## src/rtl/alu_arbiter.sv

```systemverilog
// Round-robin arbiter sharing one combinational ALU between NUM_REQ valid/ready requesters.
// One issue register feeds the ALU; results land in per-requester response registers.
module alu_arbiter #(
    parameter int NUM_REQ    = 2,
    parameter int DATA_WIDTH = 32
) (
    input  logic                            clk,
    input  logic                            rst_n,
    input  logic [NUM_REQ-1:0]              req_valid,
    output logic [NUM_REQ-1:0]              req_ready,
    input  logic [4*NUM_REQ-1:0]            req_func,
    input  logic [DATA_WIDTH*NUM_REQ-1:0]   req_op1,
    input  logic [DATA_WIDTH*NUM_REQ-1:0]   req_op2,
    output logic [NUM_REQ-1:0]              rsp_valid,
    input  logic [NUM_REQ-1:0]              rsp_ready,
    output logic [DATA_WIDTH*NUM_REQ-1:0]   rsp_result,
    output logic [NUM_REQ-1:0]              rsp_err,
    output logic [3:0]                      alu_func,
    output logic [DATA_WIDTH-1:0]           alu_op1,
    output logic [DATA_WIDTH-1:0]           alu_op2,
    input  logic [DATA_WIDTH-1:0]           alu_result
);

    localparam int IDW = $clog2(NUM_REQ);
    localparam int CW  = IDW + 1;

    function automatic logic func_legal(input logic [3:0] f);
        return (f >= 4'd1) && (f <= 4'd10);
    endfunction

    function automatic logic func_illegal(input logic [3:0] f);
        return (f >= 4'd11);
    endfunction

    logic                          iss_valid_r;
    logic [IDW-1:0]                iss_id_r;
    logic [3:0]                    iss_func_r;
    logic [DATA_WIDTH-1:0]         iss_op1_r;
    logic [DATA_WIDTH-1:0]         iss_op2_r;
    logic [IDW-1:0]                last_grant_r;
    logic [NUM_REQ-1:0]            rsp_valid_r;
    logic [DATA_WIDTH*NUM_REQ-1:0] rsp_result_r;
    logic [NUM_REQ-1:0]            rsp_err_r;
    logic [3:0]                    alu_func_r;
    logic [DATA_WIDTH-1:0]         alu_op1_r;
    logic [DATA_WIDTH-1:0]         alu_op2_r;

    logic [NUM_REQ-1:0]            pending_s;
    logic [NUM_REQ-1:0]            eligible_s;
    logic [NUM_REQ-1:0]            grant_s;
    logic                          grant_any_s;
    logic [IDW-1:0]                grant_id_s;
    logic [CW-1:0]                 scan_s;
    logic [3:0]                    sel_func_s;

    // Slot is busy while its op is in the issue register or its response is unconsumed.
    always_comb begin
        pending_s  = '0;
        eligible_s = '0;
        for (int i = 0; i < NUM_REQ; i++) begin
            pending_s[i]  = rsp_valid_r[i] | (iss_valid_r & (iss_id_r == IDW'(i)));
            eligible_s[i] = req_valid[i] & ~pending_s[i];
        end
    end

    // Round-robin scan starting one past the last winner, wrapping at NUM_REQ.
    always_comb begin
        grant_any_s = 1'b0;
        grant_id_s  = '0;
        grant_s     = '0;
        scan_s      = '0;
        for (int k = 1; k <= NUM_REQ; k++) begin
            scan_s = {1'b0, last_grant_r} + CW'(k);
            if (scan_s >= CW'(NUM_REQ)) begin
                scan_s = scan_s - CW'(NUM_REQ);
            end else begin
                scan_s = scan_s;
            end
            if (!grant_any_s && eligible_s[scan_s[IDW-1:0]]) begin
                grant_any_s = 1'b1;
                grant_id_s  = scan_s[IDW-1:0];
            end else begin
                grant_any_s = grant_any_s;
            end
        end
        if (grant_any_s && rst_n) begin
            grant_s[grant_id_s] = 1'b1;
        end else begin
            grant_s = '0;
        end
        sel_func_s = req_func[grant_id_s*4 +: 4];
    end

    // Issue register and the registered ALU drive (zeroed for code 0 and illegal codes).
    always_ff @(posedge clk) begin
        if (!rst_n) begin
            iss_valid_r  <= 1'b0;
            iss_id_r     <= '0;
            iss_func_r   <= 4'd0;
            iss_op1_r    <= '0;
            iss_op2_r    <= '0;
            last_grant_r <= IDW'(NUM_REQ - 1);
            alu_func_r   <= 4'd0;
            alu_op1_r    <= '0;
            alu_op2_r    <= '0;
        end else if (grant_any_s) begin
            iss_valid_r  <= 1'b1;
            iss_id_r     <= grant_id_s;
            iss_func_r   <= sel_func_s;
            iss_op1_r    <= req_op1[grant_id_s*DATA_WIDTH +: DATA_WIDTH];
            iss_op2_r    <= req_op2[grant_id_s*DATA_WIDTH +: DATA_WIDTH];
            last_grant_r <= grant_id_s;
            if (func_legal(sel_func_s)) begin
                alu_func_r <= sel_func_s;
                alu_op1_r  <= req_op1[grant_id_s*DATA_WIDTH +: DATA_WIDTH];
                alu_op2_r  <= req_op2[grant_id_s*DATA_WIDTH +: DATA_WIDTH];
            end else begin
                alu_func_r <= 4'd0;
                alu_op1_r  <= '0;
                alu_op2_r  <= '0;
            end
        end else begin
            iss_valid_r <= 1'b0;
            alu_func_r  <= 4'd0;
            alu_op1_r   <= '0;
            alu_op2_r   <= '0;
        end
    end

    // Completion into the issuing slot; consume clears valid but leaves data untouched.
    always_ff @(posedge clk) begin
        if (!rst_n) begin
            rsp_valid_r  <= '0;
            rsp_result_r <= '0;
            rsp_err_r    <= '0;
        end else begin
            for (int i = 0; i < NUM_REQ; i++) begin
                if (iss_valid_r && (iss_id_r == IDW'(i))) begin
                    rsp_valid_r[i] <= 1'b1;
                    rsp_result_r[i*DATA_WIDTH +: DATA_WIDTH] <=
                        func_legal(iss_func_r) ? alu_result : '0;
                    rsp_err_r[i]   <= func_illegal(iss_func_r);
                end else if (rsp_valid_r[i] && rsp_ready[i]) begin
                    rsp_valid_r[i] <= 1'b0;
                end
            end
        end
    end

    assign req_ready  = grant_s;
    assign rsp_valid  = rsp_valid_r;
    assign rsp_result = rsp_result_r;
    assign rsp_err    = rsp_err_r;
    assign alu_func   = alu_func_r;
    assign alu_op1    = alu_op1_r;
    assign alu_op2    = alu_op2_r;

    logic unused_s;
    assign unused_s = ^{iss_op1_r, iss_op2_r};

endmodule

```

## config.mk

```make
export PLATFORM = asap7
export DESIGN_NAME = alu_arbiter
export DESIGN_NICKNAME = d
export VERILOG_FILES = /design/src/rtl/alu_arbiter.sv
export SDC_FILE = /design/constraint.sdc
export NUM_CORES = 1
export LEC_CHECK = 0
export BUFFER_PORTS_ARGS = -buffer_cell BUFx2_ASAP7_75t_R
export CAP_MARGIN = 20
export CORE_MARGIN = 2.5
export CORE_UTILIZATION = 54
export CORNER = WC
export CTS_CLUSTER_SIZE = 40
export DETAILED_ROUTE_END_ITERATION = 8
export GPL_ROUTABILITY_DRIVEN = 0
export GPL_TIMING_DRIVEN = 0
export PLACE_DENSITY = 0.88
export SYNTH_ARGS = -nofsm -noshare
export SYNTH_HDL_FRONTEND = slang
export SYNTH_SLANG_ARGS = --single-unit
export TNS_END_PERCENT = 20
```

## constraint.sdc

```tcl
# times in ps, capacitances in fF
create_clock -name clk -period 720 [get_ports clk]
set_input_delay 36 -clock clk [delete_from_list [all_inputs] [get_ports clk]]
set_output_delay 36 -clock clk [all_outputs]
set_load 1 [all_outputs]
```

==> impl_metrics.py, run 1 <==
metrics = {
    "outcome": {
        "outcome": "complete, no violations",
    },
    "clock_network": {
        "cts_tree": "built",
        "cts_setup_buffers": 0,
        "clk_pin_slew_ps": 23,
        "cts_sinks": 143,
        "cts_buffers": 17,
        "post_cts_resized": 0,
        "hold_buffers": 206,
        "cts_max_path_buffers": 2,
        "clockRootBuffer": "BUFx4",
        "clock_latency_ps": 124,
        "htree_levels": 4,
    },
    "yosys": {
        "synth_area_sq_um": 96.5,
        "synth_top_area_cell": "DFFHQNx1",
        "synth_warnings": 1,
        "ys_seq_area_share_pct": 43.2,
        "synth_top_area_share_pct": 43.2,
        "synth.area.top_cells": "DFFHQNx1, AND2x2, BUFx2",
        "synth_cell_types": 19,
        "syn-instance-count": 826,
        "synthesis.nets": 1000,
        "ys_seq_elements": 143,
        "syn_avg_cell_area_sq_um": 0.117,
    },
    "worst_setup_path": {
        "reg2reg_to": "alu_op2[5]",
        "critPathRequiredTime_ps": 684,
        "cpLargestDelayFamily": "buffers and inverters",
        "critical_path.startpoint": "iss_valid_r",
        "worst-r2r-setup-slack_ps": 187,
        "cp_max_fo": 10,
        "cpMaxStageDelayCell": "DFFHQNx1",
        "end_kind": "output port",
        "path_buf_inv": 4,
        "startpoint_type": "flip-flop",
        "worstSetupPathType": "flip-flop to output port",
        "rr_startpoint": "iss_id_r",
        "cp.depth": 7,
        "crit_end": "req_ready[0]",
        "arrival_ps": 594,
        "reg2reg_depth": 10,
        "max_stage_delay_ps": 94,
        "critPathMostFrequentCell": "BUFx2",
        "crit_chain": "INVx1 > NAND2x1 > OA211x2 > BUFx2 > BUFx2 > AND2x2 > BUFx2",
    },
    "pwr": {
        "p_sw_share_pct": 25.2,
        "irDropWorstVdd_uv": 1590,
        "combPwrFrac_pct": 26.4,
        "p_leak_nw": 2010,
        "clkPwrFrac_pct": 37.8,
        "seqPwrFrac_pct": 35.8,
        "p_sw_mw": 0.150,
        "internal_power_mw": 0.443,
        "power_density_nw_per_um2": 4140,
    },
    "run": {
        "cap_violations": 0,
    },
    "timing": {
        "tns_ps": 0,
        "worst_pin_slew_ps": 116,
        "rsz0062_at_grt": "false",
        "finalCritPeriodShare_pct": 87.5,
        "hold_violations": 0,
        "slew_headroom_pct": 63.7,
        "max_freq_mhz": 1590,
        "period_minus_slack_ps": 630,
        "finalSetupViolations": 0,
        "slew_violations": 0,
        "finalClockSkew_ps": 7.35,
    },
    "global_route": {
        "overflow": 0,
        "grt_max_degree": 17,
        "grt_pass1_vias": 9250,
        "grt_pass1_wl_mm": 5.27,
        "track_usage_pct": 12.6,
    },
    "die": {
        "start_util_pct": 56.0,
        "fp.dieH_um": 18.4,
        "num_io_pins": 312,
        "core_region_area_sq_um": 172,
        "die_x_um": 18.4,
        "rows": 48,
        "dieArea_sq_um": 337,
    },
    "routing": {
        "first_pass_iters": 4,
        "first_iter_violations": 214,
        "via_per_inst": 6.54,
        "wire_per_inst_um": 2.46,
        "route.vias.total": 9617,
        "drc": 0,
        "wl_mm": 3.62,
        "ant_nets": 0,
    },
    "place": {
        "io_buffer_count": 311,
        "place_inst": 1233,
        "hpwlAfterDp_mm": 2.42,
    },
    "final_layout": {
        "layout.cells.non_filler": 1471,
        "n_fill_cell": 670,
        "nets": 1536,
        "final_util_pct": 83.6,
        "diodes": 0,
        "synthToLayoutAreaGrowth_pct": 49.2,
        "drive_above_1_share_pct": 62.7,
    },
    "hold_path": {
        "hold_path_class": "primary input to flip-flop",
    },
}
-- cells in the mapped netlist --
library cell  number
DFFHQNx1         143
INVx1            141
BUFx2            124
AND2x2           105
AO21x1           103
OA211x2           73
AND3x1            68
NAND2x1           42
NOR2x1             5
AND4x1             4
BUFx6f             3
OAI21x1            3
OR3x1              3
BUFx12f            2
OA21x2             2
OR2x2              2
AND3x2             1
OA31x2             1
OR4x1              1
-- worst min-delay path by stage --
stage	startpoint	endpoint	slack [ps]	cells past startpoint
final	req_valid[0]	iss_id_r	4	4
after global routing	req_valid[0]	iss_id_r	0.8	4
after CTS	req_func[6]	alu_func[2]	0.5	4
after detailed placement	rsp_ready[1]	rsp_valid[1]	82	3
after global placement	rsp_ready[1]	rsp_valid[1]	82	3
after floorplan	rsp_ready[0]	rsp_valid[0]	57	2
-- registers in the layout, summed over array words and instances (netlist names) --
| name | flops |
|---|---|
| rsp_result | 64 |
| alu_op1 | 32 |
| alu_op2 | 32 |
| alu_func | 4 |
| iss_func_r | 4 |
| rsp_err | 2 |
| rsp_valid | 2 |
| iss_id_r | 1 |
| iss_valid_r | 1 |
| last_grant_r | 1 |
-- cell usage in the layout, fill, tap and decap left out --
cell,synthesis,final
BUFx2,124,641
DFFHQNx1,143,143
INVx1,141,141
AND2x2,105,105
AO21x1,103,103
OA211x2,73,73
AND3x1,68,68
NAND2x1,42,42
BUFx10,0,21
NOR2x1,5,5
AND4x1,4,4
BUFx24,0,4
BUFx6f,3,3
OR3x1,3,3
OAI21x1,3,3
OR2x2,2,2
BUFx12f,2,2
OA21x2,2,2
INVx3,0,2
INVx5,0,2
OA31x2,1,1
OR4x1,1,1
AND3x2,1,1
BUFx4,0,1
BUFx4f,0,1
CKINVDCx5p33,0,1
-- power by group through the flow --
stage	registers, mW	logic, mW	clock network, mW
floorplan	0.218	0.0923	0
CTS	0.213	0.153	0.224
finish	0.213	0.157	0.225
global placement	0.219	0.130	0
detailed placement	0.219	0.131	0
global route	0.214	0.163	0.231
-- cell families after synthesis --
group / share of synthesized area [%]
AOI/OAI and AO/OA: 19.0
buffers and inverters: 16.8
DFF: 43.2
and+or+nand+nor: 21.0
-- cell type report --
type / instances / area [sq um] / share of cell area (%)
clock buffers: 27 / 6.25 / 4.35
repair buffers: 517 / 37.7 / 26.2
clock inverters: 5 / 0.671 / 0.466
multi-input cells: 413 / 38.6 / 26.8
flip-flops and latches: 143 / 41.7 / 29.0
well taps: 96 / 2.80 / 1.95
plain buffers: 129 / 10.0 / 6.95
inverters: 141 / 6.17 / 4.29
-- worst reg2reg max path, stage by stage, from the launching register on --
cell and delay [ps]:
DFFHQNx1 82, BUFx6f 39, OR2x2 36, BUFx2 37
NAND2x1 34, OR2x2 52, BUFx2 56, BUFx2 63
AO21x1 45, BUFx2 29, AND3x1 36
-- per-layer routing --
| layer | GRT usage (%) | wire [um] | part of all wire, % |
|---|---|---|---|
| M2 | 21.8 | 1040 | 29 |
| M3 | 23.9 | 1580 | 44 |
| M4 | 9.89 | 699 | 19 |
| M5 | 6.88 | 308 | 8.5 |
| M6 | 0 | 0 | 0 |
| M7 | 0 | 0 | 0 |
-- through the flow --
step	hold WS, ps	area [sq um]	total power, mW	worst slack (ps)
2_1_floorplan	56.6	96.5	0.311	276
3_3_place_gp	81.6	122	0.349	229
4_1_cts	0.544	144	0.589	95.8
5_1_grt	0.791	144	0.608	66.1
6_report	4.15	144	0.595	89.7
3_5_place_dp	82.4	122	0.350	228
Note: power is estimated with default switching activity, not from simulation.
==> run 2, diff against run 1 <==
--- a/config.mk
+++ b/config.mk
@@ -15,6 +15,7 @@
 export GPL_ROUTABILITY_DRIVEN = 0
 export GPL_TIMING_DRIVEN = 0
 export PLACE_DENSITY = 0.88
+export REMOVE_ABC_BUFFERS = 1
 export SYNTH_ARGS = -nofsm -noshare
 export SYNTH_HDL_FRONTEND = slang
 export SYNTH_SLANG_ARGS = --single-unit
==> impl_metrics.py, run 2 (synthesis gave the netlist of run 1 again) <==
metrics = {
    "timing": {
        "worst_pin_slew_ps": 150,
        "slew_violations": 0,
        "hold_ws_ps": 7.36,
        "rsz0062_at_grt": "false",
        "slew_headroom_pct": 53.1,
        "finalCritPeriodShare_pct": 95.4,
        "finalWorstSetupSlack_ps": 32.8,
        "finalSetupViolations": 0,
        "finalClockSkew_ps": 8.00,
        "period_minus_slack_ps": 687,
        "max_freq_mhz": 1460,
        "hold_violations": 0,
    },
    "pwr": {
        "p_leak_nw": 1920,
        "irDropWorstVdd_uv": 1990,
        "power_density_nw_per_um2": 4010,
    },
    "worst_setup_path": {
        "critPathRequiredTime_ps": 684,
        "critPathMostFrequentCell": "BUFx6f",
        "reg2reg_to": "alu_op1[27]",
        "reg2reg_depth": 8,
        "arrival_ps": 651,
        "rr_startpoint": "iss_id_r",
        "worstSetupPathType": "flip-flop to output port",
        "startpoint_type": "flip-flop",
        "cp_max_fo": 24,
        "worst-r2r-setup-slack_ps": 84,
        "end_kind": "output port",
        "max_stage_delay_ps": 140,
        "critical_path.startpoint": "iss_id_r",
        "crit_end": "req_ready[0]",
        "cpMaxStageDelayCell": "DFFHQNx2",
        "crit_chain": "BUFx12f > NAND2x1 > BUFx6f > BUFx6f > OA211x2 > AND2x2 > BUFx2",
    },
    "routing": {
        "ant_nets": 0,
        "route.vias.total": 9399,
        "wl_mm": 3.62,
        "wire_per_inst_um": 2.59,
        "first_pass_iters": 4,
        "via_per_inst": 6.73,
        "first_iter_violations": 228,
        "drc": 0,
    },
    "hold_path": {
        "min_from": "rst_n",
        "hold_path_class": "primary input to flip-flop",
    },
    "clock_network": {
        "cts_setup_buffers": 0,
        "htree_levels": 4,
        "cts_tree": "built",
        "cts_max_path_buffers": 2,
        "cts_buffers": 17,
        "hold_buffers": 233,
        "clock_latency_ps": 123,
        "clk_pin_slew_ps": 24,
        "cts_sinks": 143,
        "post_cts_resized": 0,
        "clockRootBuffer": "BUFx4",
    },
    "final_layout": {
        "mostFrequentLayoutCell": "BUFx2",
        "synthToLayoutAreaGrowth_pct": 45.0,
        "multi_input_area_sq_um": 38.6,
        "diodes": 0,
        "final_area_sq_um": 140,
        "register_area_sq_um": 41.7,
        "final_util_pct": 81.2,
        "final_cell_mix": "BUFx2, DFFHQNx1, INVx1",
        "largest_reg_flops": 64,
        "n_fill_cell": 598,
        "drive_above_1_share_pct": 60.7,
        "nets": 1462,
    },
    "global_route": {
        "grt_pass1_vias": 8833,
        "grt_max_degree": 77,
        "overflow": 0,
        "track_usage_pct": 12.4,
        "grt_pass1_wl_mm": 5.21,
    },
    "die": {
        "dieArea_sq_um": 337,
        "rows": 48,
        "num_io_pins": 312,
        "start_util_pct": 56.0,
        "die_x_um": 18.4,
        "fp.dieH_um": 18.4,
        "core_region_area_sq_um": 172,
    },
    "place": {
        "io_buffer_count": 311,
        "postPlaceCellArea_sq_um": 116,
        "pre_cts_slack_ps": 116,
        "hpwlAfterDp_mm": 2.29,
    },
    "outcome": {
        "outcome": "complete, no violations",
    },
    "run": {
        "cap_violations": 0,
    },
}
==> run 2: layout make-up <==
| cell class | count | area share, % |
|---|---|---|
| Tap cell | 96 | 2.00 |
| Multi-Input combinational cell | 413 | 27.6 |
| Clock inverter | 8 | 0.688 |
| Timing Repair Buffer | 572 | 32.0 |
| Clock buffer | 24 | 3.51 |
| Inverter | 141 | 4.42 |
| Sequential cell | 143 | 29.8 |
==> run 2: worst min-delay path by stage <==
stage                      to  slack (ps)  cells past startpoint
6_report       rsp_result[63]           7                      2
5_1_grt        rsp_result[62]           2                      2
4_1_cts        rsp_result[36]          -9                      3
3_5_place_dp     rsp_valid[0]          82                      3
3_3_place_gp     rsp_valid[0]          81                      3
2_1_floorplan    last_grant_r          29                      1
==> run 2: layer usage <==
layer	global-route usage, %	routed length (um)	vias to the layer above
M7	0	0	-
M6	0	4	0
M5	5.30	227	10
M4	11.2	785	184
M3	21.9	1500	1032
M2	23.1	1100	4692
M1	-	-	3481
==> run 2: worst max-delay path, delay by kind of cell, from the launching register on <==
kind                   cells  cell delay (ps)
DFF                        1              140
AOI/OAI and AO/OA          1               92
and+or+nand+nor            2              112
buffers and inverters      4              168
==> run 2: per-stage QoR <==
step	total power, mW	std cells	setup TNS (ps)
global placement	0.335	1104	-26504
detailed placement	0.344	1127	0
finish	0.561	1397	0
CTS	0.554	1392	0
floorplan	0.295	697	-12203
global route	0.574	1397	0
==> run 2: report_power, final <==
group | total [mW] | switching (mW) | leakage, nW | internal (mW)
Combinational | 0.155 | 0.0660 | 1420 | 0.0871
Clock | 0.193 | 0.0766 | 114 | 0.116
Sequential | 0.214 | 0.00646 | 380 | 0.207
Total | 0.561 | 0.149 | 1920 | 0.410
==> run 3, diff against run 2 <==
--- a/config.mk
+++ b/config.mk
@@ -8,13 +8,13 @@
 export BUFFER_PORTS_ARGS = -buffer_cell BUFx2_ASAP7_75t_R
 export CAP_MARGIN = 20
 export CORE_MARGIN = 2.5
-export CORE_UTILIZATION = 54
+export CORE_UTILIZATION = 45
 export CORNER = WC
 export CTS_CLUSTER_SIZE = 40
 export DETAILED_ROUTE_END_ITERATION = 8
 export GPL_ROUTABILITY_DRIVEN = 0
 export GPL_TIMING_DRIVEN = 0
-export PLACE_DENSITY = 0.88
+export PLACE_DENSITY = 0.78
 export REMOVE_ABC_BUFFERS = 1
 export SYNTH_ARGS = -nofsm -noshare
 export SYNTH_HDL_FRONTEND = slang
==> constraint.sdc (replaced) <==
# times in ps, capacitances in fF
create_clock -name clk -period 620 [get_ports clk]
set_input_delay 31 -clock clk [delete_from_list [all_inputs] [get_ports clk]]
set_output_delay 31 -clock clk [all_outputs]
set_load 1 [all_outputs]
==> impl_metrics.py, run 3 (synthesis gave the netlist of run 1 again) <==
metrics = {
    "timing": {
        "rsz0062_at_grt": "false",
        "hold_violations": 0,
        "max_freq_mhz": 1650,
        "finalSetupViolations": 0,
        "worst_pin_slew_ps": 116,
        "finalClockSkew_ps": 7.70,
        "finalCritPeriodShare_pct": 97.7,
        "period_minus_slack_ps": 606,
        "hold_ws_ps": 11.6,
        "slew_violations": 0,
        "slew_headroom_pct": 63.9,
        "finalWorstSetupSlack_ps": 14.1,
    },
    "place": {
        "postPlaceCellArea_sq_um": 117,
        "io_buffer_count": 311,
        "pre_cts_slack_ps": -11.1,
        "hpwlAfterDp_mm": 2.31,
        "place_inst": 1137,
    },
    "final_layout": {
        "register_area_sq_um": 41.7,
        "diodes": 0,
        "layout.cells.non_filler": 1429,
        "final_cell_mix": "BUFx2, DFFHQNx1, INVx1",
        "n_fill_cell": 852,
        "largest_reg_flops": 64,
        "drive_above_1_share_pct": 61.5,
        "nets": 1484,
        "mostFrequentLayoutCell": "BUFx2",
        "final_area_sq_um": 143,
        "synthToLayoutAreaGrowth_pct": 48.1,
        "multi_input_area_sq_um": 38.9,
    },
    "global_route": {
        "grt_max_degree": 77,
        "grt_pass1_vias": 8685,
        "grt_pass1_wl_mm": 4.94,
        "overflow": 0,
        "track_usage_pct": 10.3,
    },
    "worst_setup_path": {
        "rr_startpoint": "iss_valid_r",
        "reg2reg_to": "alu_op2[19]",
        "reg2reg_depth": 11,
        "cp_max_fo": 14,
        "max_stage_delay_ps": 91,
        "critPathMostFrequentCell": "BUFx6f",
        "crit_end": "alu_op2[19]",
        "worstSetupPathType": "flip-flop to flip-flop",
        "end_kind": "flip-flop",
        "critPathRequiredTime_ps": 720,
        "startpoint_type": "flip-flop",
        "worst-r2r-setup-slack_ps": 14,
        "critical_path.startpoint": "iss_valid_r",
        "crit_chain": "INVx3 > BUFx3 > BUFx2 > OA31x2 > AND4x1 > OR4x1 > BUFx6f > BUFx6f > BUFx6f > BUFx6f > AND3x1",
        "cpMaxStageDelayCell": "DFFHQNx1",
        "arrival_ps": 706,
    },
    "pwr": {
        "irDropWorstVdd_uv": 2200,
        "power_density_nw_per_um2": 4730,
        "p_leak_nw": 1970,
    },
    "die": {
        "dieArea_sq_um": 386,
        "start_util_pct": 46.2,
        "fp.dieH_um": 19.6,
        "num_io_pins": 312,
        "core_region_area_sq_um": 209,
        "rows": 53,
        "die_x_um": 19.6,
    },
    "routing": {
        "drc": 0,
        "ant_nets": 0,
        "via_per_inst": 6.38,
        "first_pass_iters": 4,
        "first_iter_violations": 268,
        "route.vias.total": 9116,
        "wire_per_inst_um": 2.40,
        "wl_mm": 3.43,
    },
    "run": {
        "cap_violations": 0,
    },
    "clock_network": {
        "cts_tree": "built",
        "clock_latency_ps": 123,
        "cts_buffers": 17,
        "clockRootBuffer": "BUFx4",
        "htree_levels": 4,
        "cts_max_path_buffers": 2,
        "cts_sinks": 143,
        "clk_pin_slew_ps": 25,
    },
    "outcome": {
        "outcome": "complete, no violations",
    },
    "hold_path": {
        "hold_path_class": "primary input to flip-flop",
    },
}
run 3: area by class of cell:
class,instances,share of cell area (%)
Clock buffer,26,3.98
Clock inverter,6,0.551
Inverter,141,4.34
Multi-Input combinational cell,413,27.2
Sequential cell,143,29.2
Tap cell,106,2.16
Timing Repair Buffer,594,32.6
run 3: worst min-delay path by stage:
stage,slack [ps],cells past startpoint,start,to
after floorplan,24,1,rst_n,last_grant_r
after global placement,77,3,rsp_ready[1],rsp_valid[1]
after detailed placement,78,3,rsp_ready[1],rsp_valid[1]
after CTS,-16,3,alu_result[21],rsp_result[21]
after global routing,3,5,req_op2[53],alu_op2[21]
final,12,5,req_op2[53],alu_op2[21]
run 3: layer usage:
metal	global-route usage, %	vias to the layer above	wire length, um	part of all wire (%)
M1	-	3525	-	-
M2	19.8	4559	1120	33
M3	17.7	896	1380	40
M4	10.1	136	761	22
M5	3.67	0	169	4.9
M6	0	0	0	0
M7	0	-	0	0
run 3: power breakdown:
part	internal (mW)	switching, mW	leakage, nW
combinational	0.105	0.0763	1460
clock	0.156	0.0896	129
sequential	0.240	0.00663	380
total	0.501	0.173	1970
run 3: stage by stage:
stage,total power [mW],util [%],TNS [ps]
after global routing,0.692,68.5,0
after CTS,0.672,68.1,0
final,0.675,68.5,0
after detailed placement,0.401,56.0,-11.3
after floorplan,0.342,-,-19430
after global placement,0.390,53.8,-38405
run 3: repair_timing:
action,4_1_cts,5_1_grt
setup endpoints to repair,1,1
endpoints found under the hold margin,140,12
hold buffers,237,7
cloned,2,0
pin swaps,3,1
resized for setup,8,2
setup buffers,12,3
run 3: worst max-delay path: cells and delay by family (launching register included):
kind / cells / cell delay (ps)
buffers and inverters: 7 / 257
AOI/OAI and AO/OA: 1 / 80
DFF: 1 / 91
and+or+nand+nor: 3 / 146
